**config.mk**
```make
export PLATFORM = ihp-sg13g2
export DESIGN_NAME = muldiv_unit
export DESIGN_NICKNAME = d
export VERILOG_FILES = /design/src/rtl/muldiv_unit.sv
export SDC_FILE = /design/constraint.sdc
export NUM_CORES = 1
export LEC_CHECK = 0
export BUFFER_PORTS_ARGS = -buffer_cell sg13g2_buf_2
export CAP_MARGIN = 20
export CORE_ASPECT_RATIO = 2
export CORE_MARGIN = 20
export CORE_UTILIZATION = 30
export DETAILED_ROUTE_END_ITERATION = 10
export PLACE_DENSITY = 0.55
export SETUP_SLACK_MARGIN = 0.15
export SLEW_MARGIN = 10
export SYNTH_ARGS = -nofsm -noshare
export SYNTH_HDL_FRONTEND = slang
export SYNTH_SLANG_ARGS = --single-unit
export TNS_END_PERCENT = 20
```
**constraint.sdc**
```tcl
create_clock -name clk -period 2.17 [get_ports clk]
set_input_delay 0.434 -clock clk [delete_from_list [all_inputs] [get_ports clk]]
set_output_delay 0.434 -clock clk [all_outputs]
set_load 0.02 [all_outputs]
```
**src/rtl/muldiv_unit.sv**
```systemverilog
// muldiv_unit: iterative unsigned multiply / divide unit (MUL, MULHU, DIVU, REMU).
// One operation is in flight at a time. The core stalls on busy, and the result
// feeds the register-file write port through result/rd_out/reg_write.
module muldiv_unit #(
  parameter int XLEN = 32
) (
  input  logic            clk,
  input  logic            rst,
  input  logic            start,
  input  logic [1:0]      op,
  input  logic [XLEN-1:0] rs1_val,
  input  logic [XLEN-1:0] rs2_val,
  input  logic [4:0]      rd_in,
  output logic            busy,
  output logic            done,
  output logic [XLEN-1:0] result,
  output logic [4:0]      rd_out,
  output logic            reg_write
);

  localparam int CW = $clog2(XLEN + 1);

  localparam logic [1:0] OP_MUL   = 2'b00;
  localparam logic [1:0] OP_MULHU = 2'b01;
  localparam logic [1:0] OP_DIVU  = 2'b10;
  localparam logic [1:0] OP_REMU  = 2'b11;

  // WB registers the selected result; DONE then presents it for one cycle.
  typedef enum logic [1:0] {S_IDLE, S_RUN, S_WB, S_DONE} state_t;

  state_t          r_state;
  state_t          w_state_nxt;
  logic [CW-1:0]   r_cnt;
  logic [1:0]      r_op;
  logic            r_dz;
  logic [XLEN-1:0] r_result;
  logic [4:0]      r_rd;

  // Datapath: r_hi is the upper accumulator (multiply) or the partial remainder (divide).
  // r_lo is the multiplier / low product (multiply) or the dividend / quotient (divide).
  logic [XLEN-1:0] r_hi;
  logic [XLEN-1:0] r_lo;
  logic [XLEN-1:0] r_b;

  logic            w_accept;
  logic            w_dz_in;
  logic [XLEN:0]   w_sum;
  logic [XLEN:0]   w_shl;
  logic [XLEN:0]   w_diff;
  logic            w_ge;
  logic [XLEN-1:0] w_hi_nxt;
  logic [XLEN-1:0] w_lo_nxt;
  logic [XLEN-1:0] w_res_sel;

  // Pick the architectural result from the finished datapath.
  // Division by zero follows the RISC-V rule: the quotient is all ones and the
  // remainder is the dividend, which still sits untouched in lo.
  function automatic logic [XLEN-1:0] sel_result(
    input logic [1:0]      f_op,
    input logic            f_dz,
    input logic [XLEN-1:0] f_hi,
    input logic [XLEN-1:0] f_lo
  );
    logic [XLEN-1:0] v;
    case (f_op)
      OP_MUL:   v = f_lo;
      OP_MULHU: v = f_hi;
      OP_DIVU:  v = f_dz ? '1 : f_lo;
      OP_REMU:  v = f_dz ? f_lo : f_hi;
      default:  v = '0;
    endcase
    return v;
  endfunction

  assign w_accept  = (r_state == S_IDLE) && start;
  assign w_dz_in   = op[1] && (rs2_val == '0);
  assign w_res_sel = sel_result(r_op, r_dz, r_hi, r_lo);

  // Next-state logic: a divide by zero skips the iteration phase entirely.
  always_comb begin
    w_state_nxt = r_state;
    case (r_state)
      S_IDLE: if (start) w_state_nxt = w_dz_in ? S_WB : S_RUN;
      S_RUN:  if (r_cnt == CW'(1)) w_state_nxt = S_WB;
      S_WB:   w_state_nxt = S_DONE;
      S_DONE: w_state_nxt = S_IDLE;
      default: w_state_nxt = S_IDLE;
    endcase
  end

  // Control registers: state, iteration counter, latched op/rd and the registered result.
  always_ff @(posedge clk or posedge rst) begin
    if (rst) begin
      r_state  <= S_IDLE;
      r_cnt    <= '0;
      r_op     <= OP_MUL;
      r_dz     <= 1'b0;
      r_result <= '0;
      r_rd     <= '0;
    end else begin
      r_state <= w_state_nxt;
      if (w_accept) begin
        r_op  <= op;
        r_rd  <= rd_in;
        r_dz  <= w_dz_in;
        r_cnt <= w_dz_in ? '0 : CW'(XLEN);
      end else if (r_state == S_RUN) begin
        r_cnt <= r_cnt - CW'(1);
      end
      if (r_state == S_WB) r_result <= w_res_sel;
    end
  end

  // One iteration: shift-add for multiply, restoring shift-subtract for divide.
  always_comb begin
    w_sum  = {1'b0, r_hi} + (r_lo[0] ? {1'b0, r_b} : '0);
    w_shl  = {r_hi, r_lo[XLEN-1]};
    w_diff = w_shl - {1'b0, r_b};
    w_ge   = (w_shl >= {1'b0, r_b});
    if (r_op[1]) begin
      w_hi_nxt = w_ge ? w_diff[XLEN-1:0] : w_shl[XLEN-1:0];
      w_lo_nxt = {r_lo[XLEN-2:0], w_ge};
    end else begin
      w_hi_nxt = w_sum[XLEN:1];
      w_lo_nxt = {w_sum[0], r_lo[XLEN-1:1]};
    end
  end

  // Datapath registers: loaded at accept, stepped once per RUN cycle.
  always_ff @(posedge clk) begin
    if (w_accept) begin
      r_hi <= '0;
      r_lo <= rs1_val;
      r_b  <= rs2_val;
    end else if (r_state == S_RUN) begin
      r_hi <= w_hi_nxt;
      r_lo <= w_lo_nxt;
    end
  end

  assign busy      = (r_state != S_IDLE);
  assign done      = (r_state == S_DONE);
  assign result    = r_result;
  assign rd_out    = r_rd;
  assign reg_write = done && (r_rd != 5'd0);

endmodule

```
==> impl_metrics.yaml, run 1 <==
run_status:
  status: "complete, but fails checks"
  violations: "fanout limit, setup timing"
die:
  initial_core_util_pct: 30.5
  num_rows: 98
  die_w_um: 228
  dieArea_um2: 94500
  core_area_um2: 69300
  top_level_ports: 114
  tapCellCount: 0
  die-height_um: 415
cts:
  cts_buffers: 49
  clockBufferDepth: 3
  clk_latency_ns: 0.30
  cts_tree: "done"
  root_buffer: "buf_16"
  cts_sinks: 144
  ctsHoldBuffers: 0
  cts.reportedPaths.clkPinSlew_ns: 0.02
  htreeDepth: 5
placement:
  placed_area_um2: 24700
  hpwl_mm: 52.1
  gp_congestion: 0.525
  port_buffers: 113
setup_path:
  arrival_ns: 2.48
  path_max_fanout: 6
  cpMaxStageDelayCell: "nand4_1"
  crit_required_ns: 2.35
  slowest_delay_ns: 0.28
  end_kind: "register"
  path_common_cell: "buf_8"
  critPathKind: "register to register"
  startpoint_type: "register"
  path_cells: "nor2b_1, nor4_1, nand4_1, or2_1, nor3_1, buf_2, a221oi_1, or3_1, buf_8, buf_8, buf_16, nor2_2, xnor2_1, a21oi_1, a21o_1"
sta:
  hold_viol_final: 0
  holdWs_ns: 0.285
  min_period_ns: 2.30
  finalCritPeriodShare_pct: 106
  finClkSkew_ns: 0.0179
  setup_ws_ns: -0.127
  drv_fanout: 1
  grt_setup_unrepaired: "true"
  drv_slew: 0
  max_freq_mhz: 435
  slew_headroom_pct: 81.3
  setup_viol: 28
  tightestPinTransition_ns: 0.470
detailed_routing:
  drtIter0Drc: 937
  viasPerCell: 6.24
  wirelength_mm: 63.3
  vias: 13300
  drtAntennaViolNets: 0
  drc: 0
  dr.pass1.iters: 4
  wl_per_cell_um: 29.7
final_layout:
  fin_nets: 2193
  n_antenna_cell: 0
  area_growth_pct: 30.4
  drive_gt1_share_pct: 13.7
  design_area_um2: 27500
synth:
  synth_warnings: 1
  synth_seq_cells: 144
  synth_cell_types: 40
  seq_area_frac_synth_pct: 33.4
  avgSynthCellArea_um2: 13.3
  ys.flop_type: "dfrbpq_1"
  syn_area_um2: 21100
  syn_inst: 1586
grt:
  grt_pass1_wl_mm: 93.3
  grt_use_total_pct: 8.82
  overflow: 0
  grt_antenna_before_repair: 0
  grt_start_max_net_pins: 17
  grt_pass1_vias: 12500
flow_run:
  drv_cap: 0
hold_path:
  hp-class: "register to register"
cells in the mapped netlist (2+ instances only):
cell,count,share of area (%)
nand4_1,15,0.77
mux2_1,50,4.3
inv_2,3,0.10
buf_1,106,3.6
and3_1,4,0.24
buf_4,15,1.0
xnor2_1,90,6.2
or2_1,15,0.64
or3_1,10,0.60
nor2_1,97,3.3
buf_2,11,0.47
or4_1,8,0.55
nand3b_1,5,0.30
inv_1,57,1.5
a22oi_1,65,3.3
dfrbpq_1,144,33
o21ai_1,220,9.4
nand3_1,45,1.9
buf_8,11,1.2
nor3_1,35,1.5
xor2_1,12,0.82
nand2_1,230,7.9
and4_1,7,0.48
and2_1,24,1.0
a21oi_2,3,0.21
a221oi_1,33,2.3
a21oi_1,103,4.4
a21o_1,36,2.2
nor2_2,2,0.10
nand2b_1,71,3.0
nor4_1,22,1.1
nor2b_1,29,1.2
flip-flops by register name, summed over array words and instances, names as in the netlist:
register and count:
r_cnt 6, r_b 32, r_op 2, rd_out 5, r_dz 1, result 32, r_lo 32, r_state 2
r_hi 32
layer usage:
layer	global-route usage, %	up-vias	wire [µm]
Metal5	0	-	59
Metal1	-	6585	-
Metal2	25.2	6052	35600
Metal3	10.8	671	22100
Metal4	0.861	9	5600
what timing repair did:
action	in CTS	in global routing
gates resized for setup	40	14
pin swaps	34	15
setup buffers	20	13
setup endpoints to repair	33	33
final timing paths:
| kind | from | cells past startpoint | slack [ns] | end |
|---|---|---|---|---|
| max | r_b[26] | 15 | -0.13 | r_hi[23] |
| min | result[1] | 2 | 0.29 | result[1] |
| max reg2reg | r_b[26] | 15 | -0.13 | r_hi[23] |
| min reg2reg | result[1] | 2 | 0.29 | result[1] |
| max in group asynchronous | rst | 4 | 1.27 | r_cnt[2] |
| min in group asynchronous | rst | 2 | 0.59 | result[28] |
through the flow:
stage / setup slack (ns) / utilization, % / std cells / TNS [ns]
detailed placement: -0.281 / 35.6 / 2035 / -5.48
finish: -0.127 / 39.7 / 2133 / -1.75
global route: -0.325 / 39.7 / 2133 / -7.15
floorplan: 0.0645 / - / 1681 / 0
global placement: -0.219 / 35.6 / 2035 / -4.08
CTS: -0.133 / 39.4 / 2120 / -2.08
critical path: cells and delay by family, from the launching register on:
kind | cells | cell delay, ns
AO/OA/AOI/OAI | 3 | 0.31
XOR/XNOR | 1 | 0.09
buffers and inverters | 4 | 0.38
flip-flops | 1 | 0.25
AND/OR/NAND/NOR | 7 | 1.12
layout make-up:
type	instances	area, µm²
clock buffer	49	2220
timing repair buffer	532	4700
fill	4556	41800
multi-input combinational	1235	12400
tie	96	697
clock inverter	16	87.1
sequential	144	7060
inverter	61	343
cells by family (layout without fill, tap and decap cells):
logic type             after synthesis  in the layout  share of synthesized area [%]
buffers and inverters              206            658                           8.28
other                                1             96                         0.0344
XOR/XNOR                           102            102                           7.01
AND/OR/NAND/NOR                    623            623                           25.1
AO/OA/AOI/OAI                      460            460                           21.8
multiplexers                        50             50                           4.29
flip-flops                         144            144                           33.4
placed cells by master (no fill, tap or decap), drive strengths merged, types with 7 or more instances in the layout:
master	count
xnor2	90
nand3	45
o21ai	220
a22oi	65
xor2	12
nor2b	30
a21oi	106
nand4	15
or3	10
nor4	23
buf	581
or4	8
dfrbpq	144
a21o	36
a221oi	33
tiehi	96
inv	77
or2	15
nand2b	72
nor2	99
nand2	230
and2	24
nor3	36
mux2	50
and4	7
Power of run 1 is not shown: default switching activity piles up to over one toggle a cycle in this logic, so the estimate is an artifact.
==> run 2: changes to the inputs <==
Clock period 2.17 ns to 2.07 ns, I/O delays scaled along.
==> run 2 against run 1 <==
  * The flow still finishes with violations (fanout limit, setup timing)
  * Clock skew down 0.0064 ns
  * Final cell count up 2.9%
  * Hold slack worse by 0.0046 ns
  * Sequential share of layout area down 0.35 points
  * Via count up 2.0%
  * Wire length up 1.2%
  * Global-route usage up 0.087 points
  * Count of clock-buffer cells in the layout unchanged
  * Largest cell class unchanged
  * Highest routed layer unchanged
==> impl_metrics.yaml, run 2 (synthesized netlist as in run 1, its figures left out) <==
placement:
  hpwl_mm: 53.0
  place_ws_ns: -0.397
  gp_congestion: 0.533
  port_buffers: 113
setup_path:
  arrival_ns: 2.61
  path_common_cell: "o21ai_1"
  r2r_start: "r_hi[1]"
  end_kind: "register"
  path_max_fanout: 6
  worstSetupStartpoint: "r_hi[1]"
  critPathKind: "register to register"
  crit_required_ns: 2.23
  startpoint_type: "register"
  cpMaxStageDelayCell: "dfrbpq_1"
  path_buf_inv: 5
  slowest_delay_ns: 0.23
  crit_family: "compound AO/OA/AOI/OAI gates"
  path_cells: "inv_1, a221oi_1, o21ai_1, a221oi_1, o21ai_1, buf_8, o21ai_1, buf_1, buf_2, nand4_1, buf_2, a21oi_2, o21ai_1, a21oi_2, mux2_1, a221oi_1"
  r2r_cells: 16
  reg2reg_to: "r_hi[26]"
  rrSetupSlack_ns: -0.38
cts:
  root_buffer: "buf_16"
  htreeDepth: 5
  cts.reportedPaths.clkPinSlew_ns: 0.02
  cts_sinks: 144
  clk_latency_ns: 0.30
  cts_buffers: 49
  cts_tree: "done"
  clockBufferDepth: 3
grt:
  grt_pass1_wl_mm: 94.1
  metal2_usage_pct: 25.4
  grt_use_total_pct: 8.91
  grt_start_max_net_pins: 17
  use_metal3_pct: 11.0
  overflow: 0
  grt_antenna_before_repair: 0
  use_metal4_pct: 0.833
  grt_pass1_vias: 12600
  grt_busiest_layer: "Metal2"
die:
  tapCellCount: 0
  initial_core_util_pct: 30.5
  dieArea_um2: 94500
  core_area_um2: 69300
  num_rows: 98
  die_w_um: 228
  die-height_um: 415
  top_level_ports: 114
hold_path:
  hold_start: "rs2_val[18]"
  hold_depth: 3
  hold-path-endpoint: "r_b[18]"
  hp-class: "input pin to register"
final_layout:
  fin_nets: 2255
  drive_gt1_share_pct: 13.3
  area_growth_pct: 32.2
  layout_commonest_cell: "buf_1"
  n_antenna_cell: 0
  most-common-layout-cells: "buf_1 (397), nand2_1 (225), o21ai_1 (220)"
detailed_routing:
  wl_per_cell_um: 29.2
  wirelength_mm: 64.0
  drtIter0Drc: 1036
  drc: 0
  vias: 13600
  dr.pass1.iters: 5
  drtAntennaViolNets: 0
  viasPerCell: 6.19
sta:
  slew_headroom_pct: 85.6
  drv_fanout: 1
  hold_viol_final: 0
  setup_ws_ns: -0.381
  finClkSkew_ns: 0.0115
  finalCritPeriodShare_pct: 118
  tightestPinTransition_ns: 0.360
  setup_viol: 33
  min_period_ns: 2.45
  fin_setup_tns_ns: -10.04
  grt_setup_unrepaired: "true"
  max_freq_mhz: 408
  drv_slew: 0
flow_run:
  drv_cap: 0
run_status:
  status: "complete, but fails checks"
  violations: "fanout limit, setup timing"
-- run 2: worst max-delay path by stage --
stage / depth (start not counted) / end
final: 16 / r_hi[26]
after global routing: 16 / r_hi[1]
after global placement: 15 / r_hi[9]
after CTS: 14 / r_hi[26]
after detailed placement: 15 / r_hi[9]
after floorplan: 15 / r_hi[26]
-- run 2: per-layer routing --
| layer | vias to the layer above | routed length (µm) | part of all wire, % |
|---|---|---|---|
| Metal1 | 6725 | - | - |
| Metal2 | 6173 | 35800 | 56 |
| Metal3 | 675 | 22300 | 35 |
| Metal4 | 6 | 5940 | 9.3 |
| Metal5 | - | 11 | 0.017 |
-- run 2: through the flow --
step,util (%),hold WS [ns],area [µm²],cells
finish,40.3,0.280,27900,2195
CTS,40.0,0.221,27800,2186
global route,40.3,0.148,27900,2195
floorplan,-,0.263,21800,1681
global placement,36.3,0.275,25200,2114
detailed placement,36.3,0.280,25200,2114
-- run 2: cell type report --
type                       instances  area (µm²)
clock inverter                    16        87.1
fill                            4528       41400
inverter                          61         343
timing repair buffer             594        5040
clock buffer                      49        2220
sequential                       144        7060
multi-input combinational       1235       12500
tie                               96         697
-- run 2: timing repair --
action	in CTS	in global routing
cloned	0	0
pin swaps	13	20
setup buffers	7	9
gates resized for setup	34	19
endpoints found under the setup margin	33	33
hold buffers	0	0
-- run 2: tightest hold or removal path: stages --
cell and delay (ns):
buf_2 0.06, nand2_1 0.03, o21ai_1 0.04
Power of run 2 is left out for the same reason.
==> run 3: changes to the inputs <==
Settings changed: BUFFER_PORTS_ARGS -buffer_cell sg13g2_buf_2 to -buffer_cell sg13g2_buf_4, CELL_PAD_IN_SITES_DETAIL_PLACEMENT set to 0, CELL_PAD_IN_SITES_GLOBAL_PLACEMENT set to 1, PLACE_DENSITY 0.55 to 0.66.
==> run 3 against run 2 <==
  * The flow still finishes with violations (fanout limit, setup timing)
  * Global-route usage grew 0.13 points
  * First-iteration DRC count shrank 11%
  * Cell area increased by 1.8%
  * Fmax up 6.6%
  * Worst setup slack gained 0.15 ns
  * Critical path depth fell by 2
  * Critical path type unchanged
==> impl_metrics.yaml, run 3 (synthesized netlist as in run 1, its figures left out) <==
run_status:
  status: "complete, but fails checks"
  violations: "fanout limit, setup timing"
detailed_routing:
  drtAntennaViolNets: 0
  dr.pass1.iters: 5
  drtIter0Drc: 922
  drc: 0
  wirelength_mm: 64.2
  wl_per_cell_um: 29.4
  vias: 13400
  viasPerCell: 6.15
final_layout:
  area_growth_pct: 34.6
  most-common-layout-cells: "buf_1 (382), nand2_1 (227), o21ai_1 (220)"
  layout_commonest_cell: "buf_1"
  drive_gt1_share_pct: 13.7
  fin_nets: 2242
  n_antenna_cell: 0
  fillCellCount: 4477
sta:
  finClkSkew_ns: 0.0109
  setup_viol: 33
  finalCritPeriodShare_pct: 111
  hold_viol_final: 0
  drv_fanout: 1
  max_freq_mhz: 435
  slew_headroom_pct: 77.9
  tightestPinTransition_ns: 0.555
  holdWs_ns: 0.282
  setup_ws_ns: -0.230
  drv_slew: 0
  min_period_ns: 2.30
  grt_setup_unrepaired: "true"
die:
  die_w_um: 228
  initial_core_util_pct: 30.5
  die-height_um: 415
  core_area_um2: 69300
  top_level_ports: 114
  tapCellCount: 0
  dieArea_um2: 94500
  num_rows: 98
setup_path:
  r2r_start: "r_b[1]"
  crit_required_ns: 2.25
  reg2reg_to: "r_hi[17]"
  startpoint_type: "register"
  path_cells: "nand2b_2, a221oi_1, o21ai_1, a221oi_1, o21ai_1, buf_8, buf_1, o21ai_1, a21o_2, a21o_1, xnor2_1, a21o_1, a221oi_1, a21o_1"
  slowest_delay_ns: 0.23
  cpMaxStageDelayCell: "o21ai_1"
  cp-endpoint: "r_hi[17]"
  critPathKind: "register to register"
  arrival_ns: 2.48
  rrSetupSlack_ns: -0.23
  end_kind: "register"
  path_max_fanout: 3
  r2r_cells: 14
  worstSetupStartpoint: "r_b[1]"
cts:
  cts_tree: "done"
  cts_buffers: 49
  htreeDepth: 5
  root_buffer: "buf_16"
  clk_latency_ns: 0.30
  cts_sinks: 144
  ctsHoldBuffers: 0
  cts.reportedPaths.clkPinSlew_ns: 0.02
  clockBufferDepth: 3
placement:
  hpwl_mm: 53.6
  gp_congestion: 0.530
  port_buffers: 113
grt:
  grt_start_max_net_pins: 17
  overflow: 0
  grt_pass1_wl_mm: 95.1
  grt_use_total_pct: 9.04
  grt_antenna_before_repair: 0
  grt_pass1_vias: 12700
flow_run:
  drv_cap: 0
hold_path:
  hp-class: "register to register"
-- run 3: cell types whose count changed in the layout (fill, tap and decap cells not counted), sizes merged --
cell / previous run / this run
buf: 643 / 630
-- run 3: final cells by class --
type                            instances  area, µm²  share of cell area (%)
Tie cell                               96        697                    2.45
Inverter                               61        343                    1.21
Timing Repair Buffer                  581       5530                    19.4
Sequential cell                       144       7070                    24.8
Clock buffer                           49       2220                    7.82
Clock inverter                         16       87.1                   0.306
Multi-Input combinational cell       1235      12500                    43.9
-- run 3: per-layer routing --
| metal | wire [µm] | part of all wire [%] | track usage, % | up-vias |
|---|---|---|---|---|
| Metal2 | 36400 | 57 | 25.9 | 6129 |
| Metal4 | 5610 | 8.7 | 1.07 | 2 |
| Metal3 | 22200 | 35 | 10.9 | 585 |
| Metal5 | 0 | 0 | 0 | - |
| Metal1 | - | - | - | 6698 |
-- run 3: worst max-delay path, delay by kind of cell, from the launching register on --
family,cells,cell delay (ns)
XOR/XNOR,1,0.09
buffers and inverters,2,0.19
AND/OR/NAND/NOR,1,0.11
flip-flops,1,0.18
AO/OA/AOI/OAI,10,1.63
-- run 3: how the worst min path moves through the flow --
stage                           start    endpoint  slack (ns)  depth (start not counted)
after floorplan                  r_dz        r_dz        0.26                          2
after global placement           r_dz        r_dz        0.28                          2
after detailed placement    result[1]   result[1]        0.28                          2
after CTS                 rs2_val[19]     r_b[19]        0.23                          3
after global routing      rs2_val[19]     r_b[19]        0.22                          3
final                      result[21]  result[21]        0.28                          2
-- run 3: per-stage QoR --
| step | setup slack (ns) | instances | setup TNS (ns) | util [%] | instance area [µm²] |
|---|---|---|---|---|---|
| floorplan | -0.0353 | 1681 | -0.0353 | - | 21800 |
| global placement | -0.337 | 2103 | -8.05 | 37.1 | 25700 |
| detailed placement | -0.368 | 2103 | -9.43 | 37.1 | 25700 |
| CTS | -0.214 | 2177 | -4.52 | 40.7 | 28200 |
| global route | -0.416 | 2182 | -10.90 | 41.0 | 28400 |
| finish | -0.230 | 2182 | -4.82 | 41.0 | 28400 |
-- run 3: timing repair --
item / 4_1_cts / 5_1_grt
resized for setup: 19 / 29
setup buffers: 9 / 5
setup endpoints to repair: 33 / 33
pin swaps: 18 / 24
Power of run 3 is left out for the same reason.
